[src/rtl/arm_defs_pkg.sv]
// Shared ARM datapath definitions: condition codes, flag bit positions, FSM states.
// No logic; imported by the condition unit and its checker.
// Reusable by the pipelined core.
package arm_defs;

    localparam logic [3:0] COND_EQ  = 4'b0000;
    localparam logic [3:0] COND_NE  = 4'b0001;
    localparam logic [3:0] COND_CS  = 4'b0010;
    localparam logic [3:0] COND_CC  = 4'b0011;
    localparam logic [3:0] COND_MI  = 4'b0100;
    localparam logic [3:0] COND_PL  = 4'b0101;
    localparam logic [3:0] COND_VS  = 4'b0110;
    localparam logic [3:0] COND_VC  = 4'b0111;
    localparam logic [3:0] COND_HI  = 4'b1000;
    localparam logic [3:0] COND_LS  = 4'b1001;
    localparam logic [3:0] COND_GE  = 4'b1010;
    localparam logic [3:0] COND_LT  = 4'b1011;
    localparam logic [3:0] COND_GT  = 4'b1100;
    localparam logic [3:0] COND_LE  = 4'b1101;
    localparam logic [3:0] COND_AL  = 4'b1110;
    localparam logic [3:0] COND_UNC = 4'b1111;

    localparam int FLAG_N = 3;
    localparam int FLAG_Z = 2;
    localparam int FLAG_C = 1;
    localparam int FLAG_V = 0;

    typedef enum logic {
        ST_IDLE = 1'b0,
        ST_WAIT = 1'b1
    } state_t;

endpackage

[src/rtl/cond_check.sv]
// Evaluates an ARM condition field against the stored {N,Z,C,V} flags.
// Latency: combinational.
// Backpressure: none.
module cond_check
    import arm_defs::*;
(
    input  logic [3:0] cond,
    input  logic [3:0] flags,
    output logic       cond_ex
);

    logic n, z, c, v;

    assign n = flags[FLAG_N];
    assign z = flags[FLAG_Z];
    assign c = flags[FLAG_C];
    assign v = flags[FLAG_V];

    always_comb begin
        cond_ex = 1'b1;
        case (cond)
            COND_EQ:  cond_ex = z;
            COND_NE:  cond_ex = !z;
            COND_CS:  cond_ex = c;
            COND_CC:  cond_ex = !c;
            COND_MI:  cond_ex = n;
            COND_PL:  cond_ex = !n;
            COND_VS:  cond_ex = v;
            COND_VC:  cond_ex = !v;
            COND_HI:  cond_ex = c && !z;
            COND_LS:  cond_ex = !c || z;
            COND_GE:  cond_ex = (n == v);
            COND_LT:  cond_ex = (n != v);
            COND_GT:  cond_ex = !z && (n == v);
            COND_LE:  cond_ex = z || (n != v);
            COND_AL:  cond_ex = 1'b1;
            COND_UNC: cond_ex = 1'b1;
            default:  cond_ex = 1'b1;
        endcase
    end

endmodule

[src/rtl/cond_unit.sv]
// Flags register, condition evaluation, write gating and multi-cycle stall FSM.
// Latency: gating is combinational; flag updates visible one cycle after commit.
// Backpressure: Stall holds the core from MStart until MCycleBusy falls.
module cond_unit
    import arm_defs::*;
(
    input  logic       CLK,
    input  logic       RESET,
    input  logic [3:0] Cond,
    input  logic [3:0] ALUFlags,
    input  logic [1:0] FlagW,
    input  logic       PCS,
    input  logic       RegW,
    input  logic       NoWrite,
    input  logic       MemW,
    input  logic       MCycleS,
    input  logic       MCycleBusy,
    output logic       PCSrc,
    output logic       RegWrite,
    output logic       MemWrite,
    output logic       MStart,
    output logic       Stall,
    output logic       Carry,
    output logic       CondEx
);

    state_t     state, state_nxt;
    logic [3:0] flags;
    logic       commit;

    cond_check u_cond_check (
        .cond    (Cond),
        .flags   (flags),
        .cond_ex (CondEx)
    );

    always_ff @(posedge CLK or posedge RESET) begin
        if (RESET) begin
            state <= ST_IDLE;
        end else begin
            state <= state_nxt;
        end
    end

    always_comb begin
        state_nxt = state;
        MStart    = 1'b0;
        Stall     = 1'b0;
        commit    = 1'b0;
        case (state)
            ST_IDLE: begin
                if (MCycleS && CondEx) begin
                    MStart    = 1'b1;
                    Stall     = 1'b1;
                    state_nxt = ST_WAIT;
                end else begin
                    commit = 1'b1;
                end
            end
            ST_WAIT: begin
                if (MCycleBusy) begin
                    Stall = 1'b1;
                end else begin
                    commit    = 1'b1;
                    state_nxt = ST_IDLE;
                end
            end
            default: state_nxt = ST_IDLE;
        endcase
        // Reset forces the quiescent handshake even before the state register settles.
        if (RESET) begin
            MStart = 1'b0;
            Stall  = 1'b0;
            commit = 1'b0;
        end
    end

    always_ff @(posedge CLK or posedge RESET) begin
        if (RESET) begin
            flags <= 4'b0000;
        end else if (commit && CondEx) begin
            if (FlagW[1]) begin
                flags[FLAG_N] <= ALUFlags[FLAG_N];
                flags[FLAG_Z] <= ALUFlags[FLAG_Z];
            end
            if (FlagW[0]) begin
                flags[FLAG_C] <= ALUFlags[FLAG_C];
                flags[FLAG_V] <= ALUFlags[FLAG_V];
            end
        end
    end

    assign Carry    = flags[FLAG_C];
    assign PCSrc    = PCS && CondEx && !Stall;
    assign RegWrite = RegW && CondEx && !NoWrite && !Stall;
    assign MemWrite = MemW && CondEx && !Stall;

endmodule

[config.mk]
export PLATFORM = ihp-sg13g2
export DESIGN_NAME = cond_unit
export DESIGN_NICKNAME = d
export VERILOG_FILES = /design/src/rtl/arm_defs_pkg.sv /design/src/rtl/cond_check.sv /design/src/rtl/cond_unit.sv
export SDC_FILE = /design/constraint.sdc
export NUM_CORES = 1
export LEC_CHECK = 0
export BUFFER_PORTS_ARGS = -buffer_cell sg13g2_buf_1
export CORE_AREA = 20 20 83 86
export DETAILED_ROUTE_END_ITERATION = 7
export DIE_AREA = 0 0 103 106
export PLACE_DENSITY = 0.47
export SLEW_MARGIN = 20
export SYNTH_ARGS = -nofsm -noshare
export SYNTH_HDL_FRONTEND = slang
export SYNTH_SLANG_ARGS = --single-unit
[constraint.sdc]
create_clock -name CLK -period 2.4 [get_ports CLK]
set_input_delay 0 -clock CLK [delete_from_list [all_inputs] [get_ports CLK]]
set_output_delay 0 -clock CLK [all_outputs]
set_load 0.005 [all_outputs]
==> results_dict.tcl, run 1 <==
set metrics [dict create \
    outcome "complete, no violations" \
    ys_ff_latch 5 \
    syn_to_final_growth_pct 30.2 \
    r2r_start "flags[3]$_DFFE_PP0P_" \
    finalSetupViolations 0 \
    rsz0062_at_grt "no" \
    ant_nets 0 \
    tritoncts "built" \
    relSlewSlack_pct 86.7 \
    hold_buffers 0 \
    dieArea_mm2 0.0109 \
    start_util_pct 18.2 \
    hpwl_um 1450 \
    criticalPathCategory "flip-flop to primary output" \
    mostFrequentLayoutCells "buf_1 (24), mux2_1 (7), inv_1 (5), and2_1 (5), dfrbpq_1 (5)" \
    clock_skew_ps 2.41 \
    max_freq_ghz 0.744 \
    routed_wl_um 1660 \
    cts.htree.levels 1 \
    wl_per_cell_um 23.0 \
    clock_sinks 5 \
    yosysTopAreaCell "dfrbpq_1" \
    cts_root_buf "buf_2" \
    cts_buffers 3 \
    io_buffers 24 \
    die_h_um 106 \
    fp.coreArea_mm2 0.00377 \
    drcViolationCount 0 \
    grt_pass1_vias 425 \
    diodes 0 \
    netlist_area_um2 686 \
    postSynthCellCount 44 \
    drv_slew 0 \
    layout.nets 91 \
    grtUsageTotal_pct 2.27 \
    synth-seq-area-share_pct 35.7 \
    drv_fanout 0 \
    fin_cells 72 \
    vias 379 \
    synth_nets 62 \
    first_pass_iters 3 \
    taps 0 \
    final_hold_viol_count 0 \
    vdd.ir_drop.worst_v 0.00289 \
    leakage_nw 184 \
    worst_pin_slew_ps 332 \
    min-delay-start "ALUFlags[1]" \
    synth_top_area_share_pct 35.7 \
    vias_per_cell 5.26 \
    die_x_um 103 \
    hp-class "input pin to flip-flop" \
    cp-start-kind "flip-flop" \
    cts_setup_buffers 0 \
    synth.avg_cell_area_um2 15.6 \
    rows 16 \
    ctsLongestPathBuffers 2 \
    grt_max_degree 9 \
    grt-ovfl-total 0 \
    ios 25 \
    critPathRequiredTime_ps 2400 \
    yosys_warnings 1 \
    path_clk_slew_ps 40 \
    min_period_ps 1340 \
    dpl.cell_count 68 \
    ys_top_cells_by_area "dfrbpq_1 (36%), mux2_1 (19%), and2_1 (6.6%), xor2_1 (6.3%), nand4_1 (4.8%)" \
    cp-end-kind "primary output" \
    drt_iter0_markers 11 \
    cp-startpoint "flags[3]$_DFFE_PP0P_" \
    drive_above_1_share_pct 4.17 \
    critPathMaxFanout 6 \
    p_per_area_mw_per_mm2 426 \
    ys_types 19 \
    place.gp.congestion 0.592 \
    antenna_found_initial 0 \
    filler_cell_count 266 \
    layout_commonest_cell "buf_1" \
    cts_resized 0 \
    arrival_ps 1340 \
    grt_pass1_wl_um 2580 \
    fin_tns_setup_ps 0 \
    min_period_over_period_pct 56.0 \
    insertion_delay_ps 140 \
    drv_cap 0 \
]
## critical path: stages (launching register included)
cell and delay (ps):
dfrbpq_1 210, xnor2_1 130, mux2_1 140, a21o_1 110
nand4_1 280, a22oi_1 200, nor2_1 60, buf_1 80
## stage by stage
| step | hold slack (ps) | power (mW) | worst slack [ps] | utilization (%) | area (um^2) |
|---|---|---|---|---|---|
| 2_1_floorplan | 27.2 | 0.291 | 1250 | - | 686 |
| 3_3_place_gp | 184 | 0.336 | 1110 | 22.8 | 860 |
| 3_5_place_dp | 183 | 0.336 | 1090 | 22.8 | 860 |
| 4_1_cts | 42.2 | 0.383 | 1070 | 23.7 | 893 |
| 5_1_grt | 39.7 | 0.407 | 941 | 23.7 | 893 |
| 6_report | 45.4 | 0.380 | 1060 | 23.7 | 893 |
## layer usage
layer / wire length [um] / up-vias / GRT usage (%) / part of all wire, %
Metal5: 0 / - / 0 / 0
Metal2: 606 / 167 / 3.95 / 37
Metal3: 1050 / 0 / 4.94 / 63
Metal1: - / 212 / - / -
Metal4: 0 / 0 / 0 / 0
## path summary, 6_finish.rpt
check / cells past startpoint / slack, ps / to
min in group asynchronous: 2 / 230 / state$_DFF_PP0_
worst min register to register: 1 / 330 / flags[2]$_DFFE_PP0P_
max in group asynchronous: 2 / 2140 / flags[0]$_DFFE_PP0P_
worst max-delay path: 7 / 1060 / Stall
worst min-delay path: 2 / 50 / flags[1]$_DFFE_PP0P_
worst max register to register: 6 / 1060 / flags[0]$_DFFE_PP0P_
## cells in the mapped netlist
library cell  instances
inv_1                 4
xor2_1                3
and2_1                5
dfrbpq_1              5
xnor2_1               1
nor3_1                1
nor2_1                2
mux2_1                7
o21ai_1               1
nand3_1               1
nand3b_1              1
and3_1                1
a22oi_1               2
nand2b_1              1
nor2b_1               3
or2_1                 1
nand4_1               3
a21oi_1               1
a21o_1                1
## area by class of cell
| type | count | area (um^2) | share of cell area (%) |
|---|---|---|---|
| Sequential cell | 5 | 245 | 27.4 |
| Multi-Input combinational cell | 35 | 419 | 47.0 |
| Clock inverter | 1 | 5.44 | 0.610 |
| Inverter | 4 | 21.8 | 2.44 |
| Clock buffer | 3 | 27.2 | 3.05 |
| Timing Repair Buffer | 24 | 174 | 19.5 |
## sequential cells by signal, summed over array words and instances (netlist names)
register and count:
flags 4, state 1
## cells by family (layout without fill, tap and decap cells)
kind of cell | after synthesis | after routing | synth area share, %
mux | 7 | 7 | 18.5
xor+xnor | 4 | 4 | 8.47
flops | 5 | 5 | 35.7
buf+inv | 4 | 32 | 3.17
simple gates | 19 | 19 | 26.5
compound gates | 5 | 5 | 7.66
## report_power, final
part           switching [mW]  internal (mW)
Sequential             0.0203          0.168
Combinational          0.0648         0.0805
Clock                  0.0208         0.0257
Total                   0.106          0.274
(Power assumes the default switching activity.)
==> inputs of run 2 (changes only) <==
Settings changed: PLACE_DENSITY 0.47 to 0.49.
Clock period 2.4 ns to 1.2 ns, I/O delays scaled along.
==> run 2 against run 1 <==
  * The flow now finishes with violations (setup timing)
  * Count of clock-buffer cells in the layout unchanged
  * Sequential power up 97%
  * Routed wire length up 6.6%
  * Die area unchanged
  * Via count up 4.2%
  * Global-route usage up 0.15 points
  * Cell count up 14%
  * Non-clock buffer count up 10
  * First-iteration DRC count up 110%
  * Sequential cell count unchanged
  * Final area up 12%
  * Largest cell class unchanged
  * Largest power group is now combinational cells
==> results_dict.tcl, run 2 (synthesis results as in run 1) <==
set metrics [dict create \
    grt-ovfl-total 0 \
    pwr-share-seq_pct 42.0 \
    place_area_um2 889 \
    ctsLongestPathBuffers 2 \
    first_pass_iters 2 \
    place.gp.congestion 0.593 \
    whs_endpoint "flags[2]$_DFFE_PP0P_" \
    fp.coreArea_mm2 0.00377 \
    hold_depth 2 \
    routed_wl_um 1760 \
    diodes 0 \
    p_int_mw 0.636 \
    final_util_pct 26.5 \
    tritoncts "built" \
    hp-class "input pin to flip-flop" \
    vias 395 \
    layout.nets 101 \
    die_h_um 106 \
    cts_root_buf "buf_2" \
    drcViolationCount 0 \
    drv_slew 0 \
    largest_reg_flops 4 \
    clock_sinks 5 \
    rows 16 \
    worst_pin_slew_ps 177 \
    ant_nets 0 \
    drv_cap 0 \
    cp-start-kind "flip-flop" \
    critPathMaxFanout 3 \
    wl_per_cell_um 21.5 \
    grt_util_metal2_pct 4.46 \
    metal4_usage_pct 0 \
    insertion_delay_ps 150 \
    rrSetupSlack_ps -60 \
    hold_slack_ps 31.6 \
    hold_buffers 0 \
    clock_skew_ps 1.43 \
    clockPowerShare_pct 11.8 \
    critPathRequiredTime_ps 1240 \
    p_sw_mw 0.247 \
    cts.htree.levels 1 \
    leakage_nw 178 \
    ff2ff_path_depth 8 \
    largest_registers "flags (4), state (1)" \
    taps 0 \
    ios 25 \
    min-delay-start "ALUFlags[2]" \
    regToRegEndpoint "flags[3]$_DFFE_PP0P_" \
    dpl.cell_count 72 \
    power_mw 0.883 \
    min_period_ps 1260 \
    fin_tns_setup_ps -447 \
    syn_to_final_growth_pct 45.8 \
    filler_cell_count 265 \
    start_util_pct 18.2 \
    dieArea_mm2 0.0109 \
    mostFrequentLayoutCells "buf_1 (25), buf_2 (11), mux2_1 (7), inv_1 (5), and2_1 (5)" \
    final_area_um2 1000 \
    drive_above_1_share_pct 17.1 \
    path_clk_slew_ps 40 \
    use_metal3_pct 5.10 \
    seqCellArea_um2 249 \
    grtUsageTotal_pct 2.43 \
    gr-max-usage-layer "Metal3" \
    fin_cells 82 \
    relSlewSlack_pct 92.9 \
    vdd.ir_drop.worst_v 0.00613 \
    io_buffers 24 \
    rsz0062_at_grt "yes" \
    final_hold_viol_count 0 \
    cp-end-kind "flip-flop" \
    p_comb_share_pct 46.2 \
    drt_iter0_markers 23 \
    r2r_start "flags[0]$_DFFE_PP0P_" \
    layout_commonest_cell "buf_1" \
    antenna_found_initial 0 \
    vias_per_cell 4.82 \
    die_x_um 103 \
    p_per_area_mw_per_mm2 884 \
    cts_buffers 3 \
    criticalPathCategory "flip-flop to flip-flop" \
    arrival_ps 1300 \
    dp_slack_ps -32.2 \
    grt_max_degree 9 \
    violations "setup timing" \
    outcome "finished with violations" \
    p_sw_share_pct 27.9 \
    grt_pass1_wl_um 2720 \
    min_period_over_period_pct 105 \
    grt_pass1_vias 446 \
    layout_setup_ws_ps -62.1 \
    top_register "flags" \
    max_freq_ghz 0.792 \
    drv_fanout 0 \
    multiInputGateArea_um2 419 \
    finalSetupViolations 8 \
]
run 2: cell types whose count changed in the layout (fill, tap and decap cells not counted):
cell,before,now
dfrbpq_2,0,2
buf_8,0,1
buf_1,24,25
buf_2,3,11
dfrbpq_1,5,3
run 2: how the worst max path moves through the flow:
stage / from / to / slack, ps / cells past startpoint
final: flags[0]$_DFFE_PP0P_ / flags[3]$_DFFE_PP0P_ / -60 / 8
after global routing: flags[3]$_DFFE_PP0P_ / Stall / -180 / 9
after CTS: flags[0]$_DFFE_PP0P_ / RegWrite / -80 / 8
after detailed placement: flags[0]$_DFFE_PP0P_ / flags[3]$_DFFE_PP0P_ / -30 / 6
after global placement: flags[0]$_DFFE_PP0P_ / flags[1]$_DFFE_PP0P_ / 20 / 6
after floorplan: flags[3]$_DFFE_PP0P_ / flags[1]$_DFFE_PP0P_ / 50 / 6
run 2: routing by layer:
metal   part of all wire (%)  vias up  routed length, um
Metal1                     -      233                  -
Metal5                     0        -                  0
Metal3                    60        2               1070
Metal2                    39      160                685
Metal4                  0.57        0                 10
run 2: what timing repair did:
item / in CTS / in global routing
gates resized for setup: 6 / 5
setup buffers: 3 / 4
setup endpoints to repair: 10 / 11
pin swaps: 8 / 4
gates cloned: 0 / 0
run 2: power groups by stage:
| stage | sequential (mW) | clock (mW) | combinational [mW] |
|---|---|---|---|
| after floorplan | 0.369 | 0 | 0.212 |
| after global placement | 0.370 | 0 | 0.326 |
| after detailed placement | 0.370 | 0 | 0.328 |
| after CTS | 0.372 | 0.107 | 0.354 |
| after global routing | 0.379 | 0.117 | 0.453 |
| final | 0.371 | 0.104 | 0.408 |
run 2: critical path, cell delays in order (launching register included):
cell,delay (ps)
dfrbpq_2,200
xnor2_1,120
mux2_1,150
a21o_1,110
nand4_1,50
buf_2,100
buf_1,80
nand4_1,170
mux2_1,170
run 2: final cells by class:
class	instances	share of cell area (%)
multi-input combinational	35	41.9
clock inverter	1	0.544
inverter	4	2.18
sequential	5	24.9
timing repair buffer	34	27.8
clock buffer	3	2.72
==> inputs of run 3 (changes only) <==
Settings changed: GPL_ROUTABILITY_DRIVEN from default to 0, GPL_TIMING_DRIVEN from default to 0.
==> run 3 against run 2 <==
  * The flow now finishes without violations
  * Register-to-register slack better by 70 ps
  * First-iteration DRC count is 8.7% higher
  * Worst hold slack better by 14 ps
  * Count of clock-buffer cells in the layout stayed put
  * Routed wire length is 2.5% lower
  * Die area stayed put
  * Setup slack better by 67 ps
  * Critical endpoint is now flags[1]$_DFFE_PP0P_
==> results_dict.tcl, run 3 (synthesis results as in run 1) <==
set metrics [dict create \
    fin_tns_setup_ps 0 \
    routed_wl_um 1720 \
    hp-class "input pin to flip-flop" \
    worst_pin_slew_ps 180 \
    vdd.ir_drop.worst_v 0.00615 \
    drv_slew 0 \
    drv_cap 0 \
    ant_nets 0 \
    relSlewSlack_pct 92.8 \
    grt_pass1_vias 407 \
    power_mw 0.805 \
    rows 16 \
    dp_slack_ps -132 \
    mostFrequentLayoutCells "buf_1 (22), mux2_1 (7), buf_2 (7), inv_1 (5), and2_1 (5)" \
    max_stage_delay_ps 200 \
    grt_max_degree 9 \
    critPathRequiredTime_ps 1220 \
    hold_buffers 0 \
    syn_to_final_growth_pct 36.0 \
    tritoncts "built" \
    vias 381 \
    io_buffers 24 \
    outcome "complete, no violations" \
    metal2_length_um 670 \
    wl_metal3_um 1050 \
    place_area_um2 860 \
    vias_per_cell 5.08 \
    drive_above_1_share_pct 13.3 \
    leakage_nw 179 \
    wl_per_cell_um 22.9 \
    criticalPathCategory "flip-flop to flip-flop" \
    finalSetupViolations 0 \
    first_pass_iters 2 \
    cts_buffers 3 \
    cts_root_buf "buf_2" \
    min_period_ps 1200 \
    antenna_found_initial 0 \
    max_freq_ghz 0.836 \
    cp_cell_sequence "xnor2_1, mux2_1, a21o_1, nand4_1, buf_4, nand4_1, mux2_1" \
    p_per_area_mw_per_mm2 863 \
    fp.coreArea_mm2 0.00377 \
    die_x_um 103 \
    final_hold_viol_count 0 \
    clock_sinks 5 \
    layout.nets 94 \
    start_util_pct 18.2 \
    largest_registers "flags (4), state (1)" \
    grtUsageTotal_pct 2.36 \
    critPathMaxFanout 6 \
    layout_setup_ws_ps 4.48 \
    ctsLongestPathBuffers 2 \
    crit_slowest_cell "dfrbpq_2" \
    drt_iter0_markers 25 \
    insertion_delay_ps 140 \
    cp-end-kind "flip-flop" \
    drv_fanout 0 \
    filler_cell_count 276 \
    grt-ovfl-total 0 \
    layout_commonest_cell "buf_1" \
    ios 25 \
    grt_pass1_wl_um 2650 \
    final_area_um2 933 \
    rsz0062_at_grt "yes" \
    top_register "flags" \
    cp-start-kind "flip-flop" \
    path_clk_slew_ps 40 \
    drcViolationCount 0 \
    hpwl_um 1470 \
    dieArea_mm2 0.0109 \
    wl_metal4_um 0 \
    final_util_pct 24.7 \
    taps 0 \
    arrival_ps 1220 \
    min_period_over_period_pct 99.6 \
    cts.htree.levels 1 \
    die_h_um 106 \
    diodes 0 \
    clock_skew_ps 5.37 \
    largest_reg_flops 4 \
]
[run 3: cell count changes in the layout (fill, tap and decap cells not counted)]
cell   before  now
buf_8       1    0
buf_1      25   22
buf_2      11    7
buf_4       0    1
[run 3: layout make-up]
cell class | count | area (um^2) | area share [%]
multi-input cells | 35 | 419 | 44.9
inverters | 4 | 21.8 | 2.33
clock buffers | 3 | 27.2 | 2.92
repair buffers | 27 | 210 | 22.6
clock inverters | 1 | 5.44 | 0.584
flip-flops and latches | 5 | 249 | 26.7
[run 3: final timing paths]
path / cells past startpoint / start / slack (ps) / to
min in group asynchronous: 2 / RESET / 220 / flags[3]$_DFFE_PP0P_
worst max register to register: 7 / flags[3]$_DFFE_PP0P_ / 4 / flags[1]$_DFFE_PP0P_
worst max-delay path: 7 / flags[3]$_DFFE_PP0P_ / 4 / flags[1]$_DFFE_PP0P_
max in group asynchronous: 2 / RESET / 950 / flags[1]$_DFFE_PP0P_
worst min register to register: 1 / flags[2]$_DFFE_PP0P_ / 330 / flags[2]$_DFFE_PP0P_
worst min-delay path: 2 / ALUFlags[3] / 50 / flags[3]$_DFFE_PP0P_
[run 3: critical path: cells and delay by family (launching register included)]
kind	cells	cell delay, ps
and+or+nand+nor	2	210
muxes	2	320
AOI/OAI and AO/OA	1	120
xor gates and xnor gates	1	110
DFF	1	200
buffers and inverters	1	110
[run 3: per-stage QoR]
step	hold WS (ps)	cells
final	45.6	75
after detailed placement	186	68
after global placement	183	68
after floorplan	27.2	44
after CTS	42.9	75
after global routing	41.2	75
[run 3: power by group]
group | switching (mW) | total [mW] | internal [mW]
clock network | 0.0428 | 0.0945 | 0.0515
registers | 0.0418 | 0.384 | 0.342
logic | 0.138 | 0.327 | 0.189
total | 0.223 | 0.805 | 0.582
[run 3: metal layers]
| layer | vias to the layer above | GRT usage, % | part of all wire, % |
|---|---|---|---|
| Metal5 | - | 0 | 0 |
| Metal4 | 0 | 0 | 0 |
| Metal3 | 0 | 4.94 | 61 |
| Metal2 | 162 | 4.37 | 39 |
| Metal1 | 219 | - | - |
[run 3: timing repair]
action / CTS / global route
hold endpoints to repair: 0 / 0
resized for setup: 2 / 4
setup endpoints to repair: 10 / 8
pin swaps: 2 / 3
setup buffers: 3 / 0
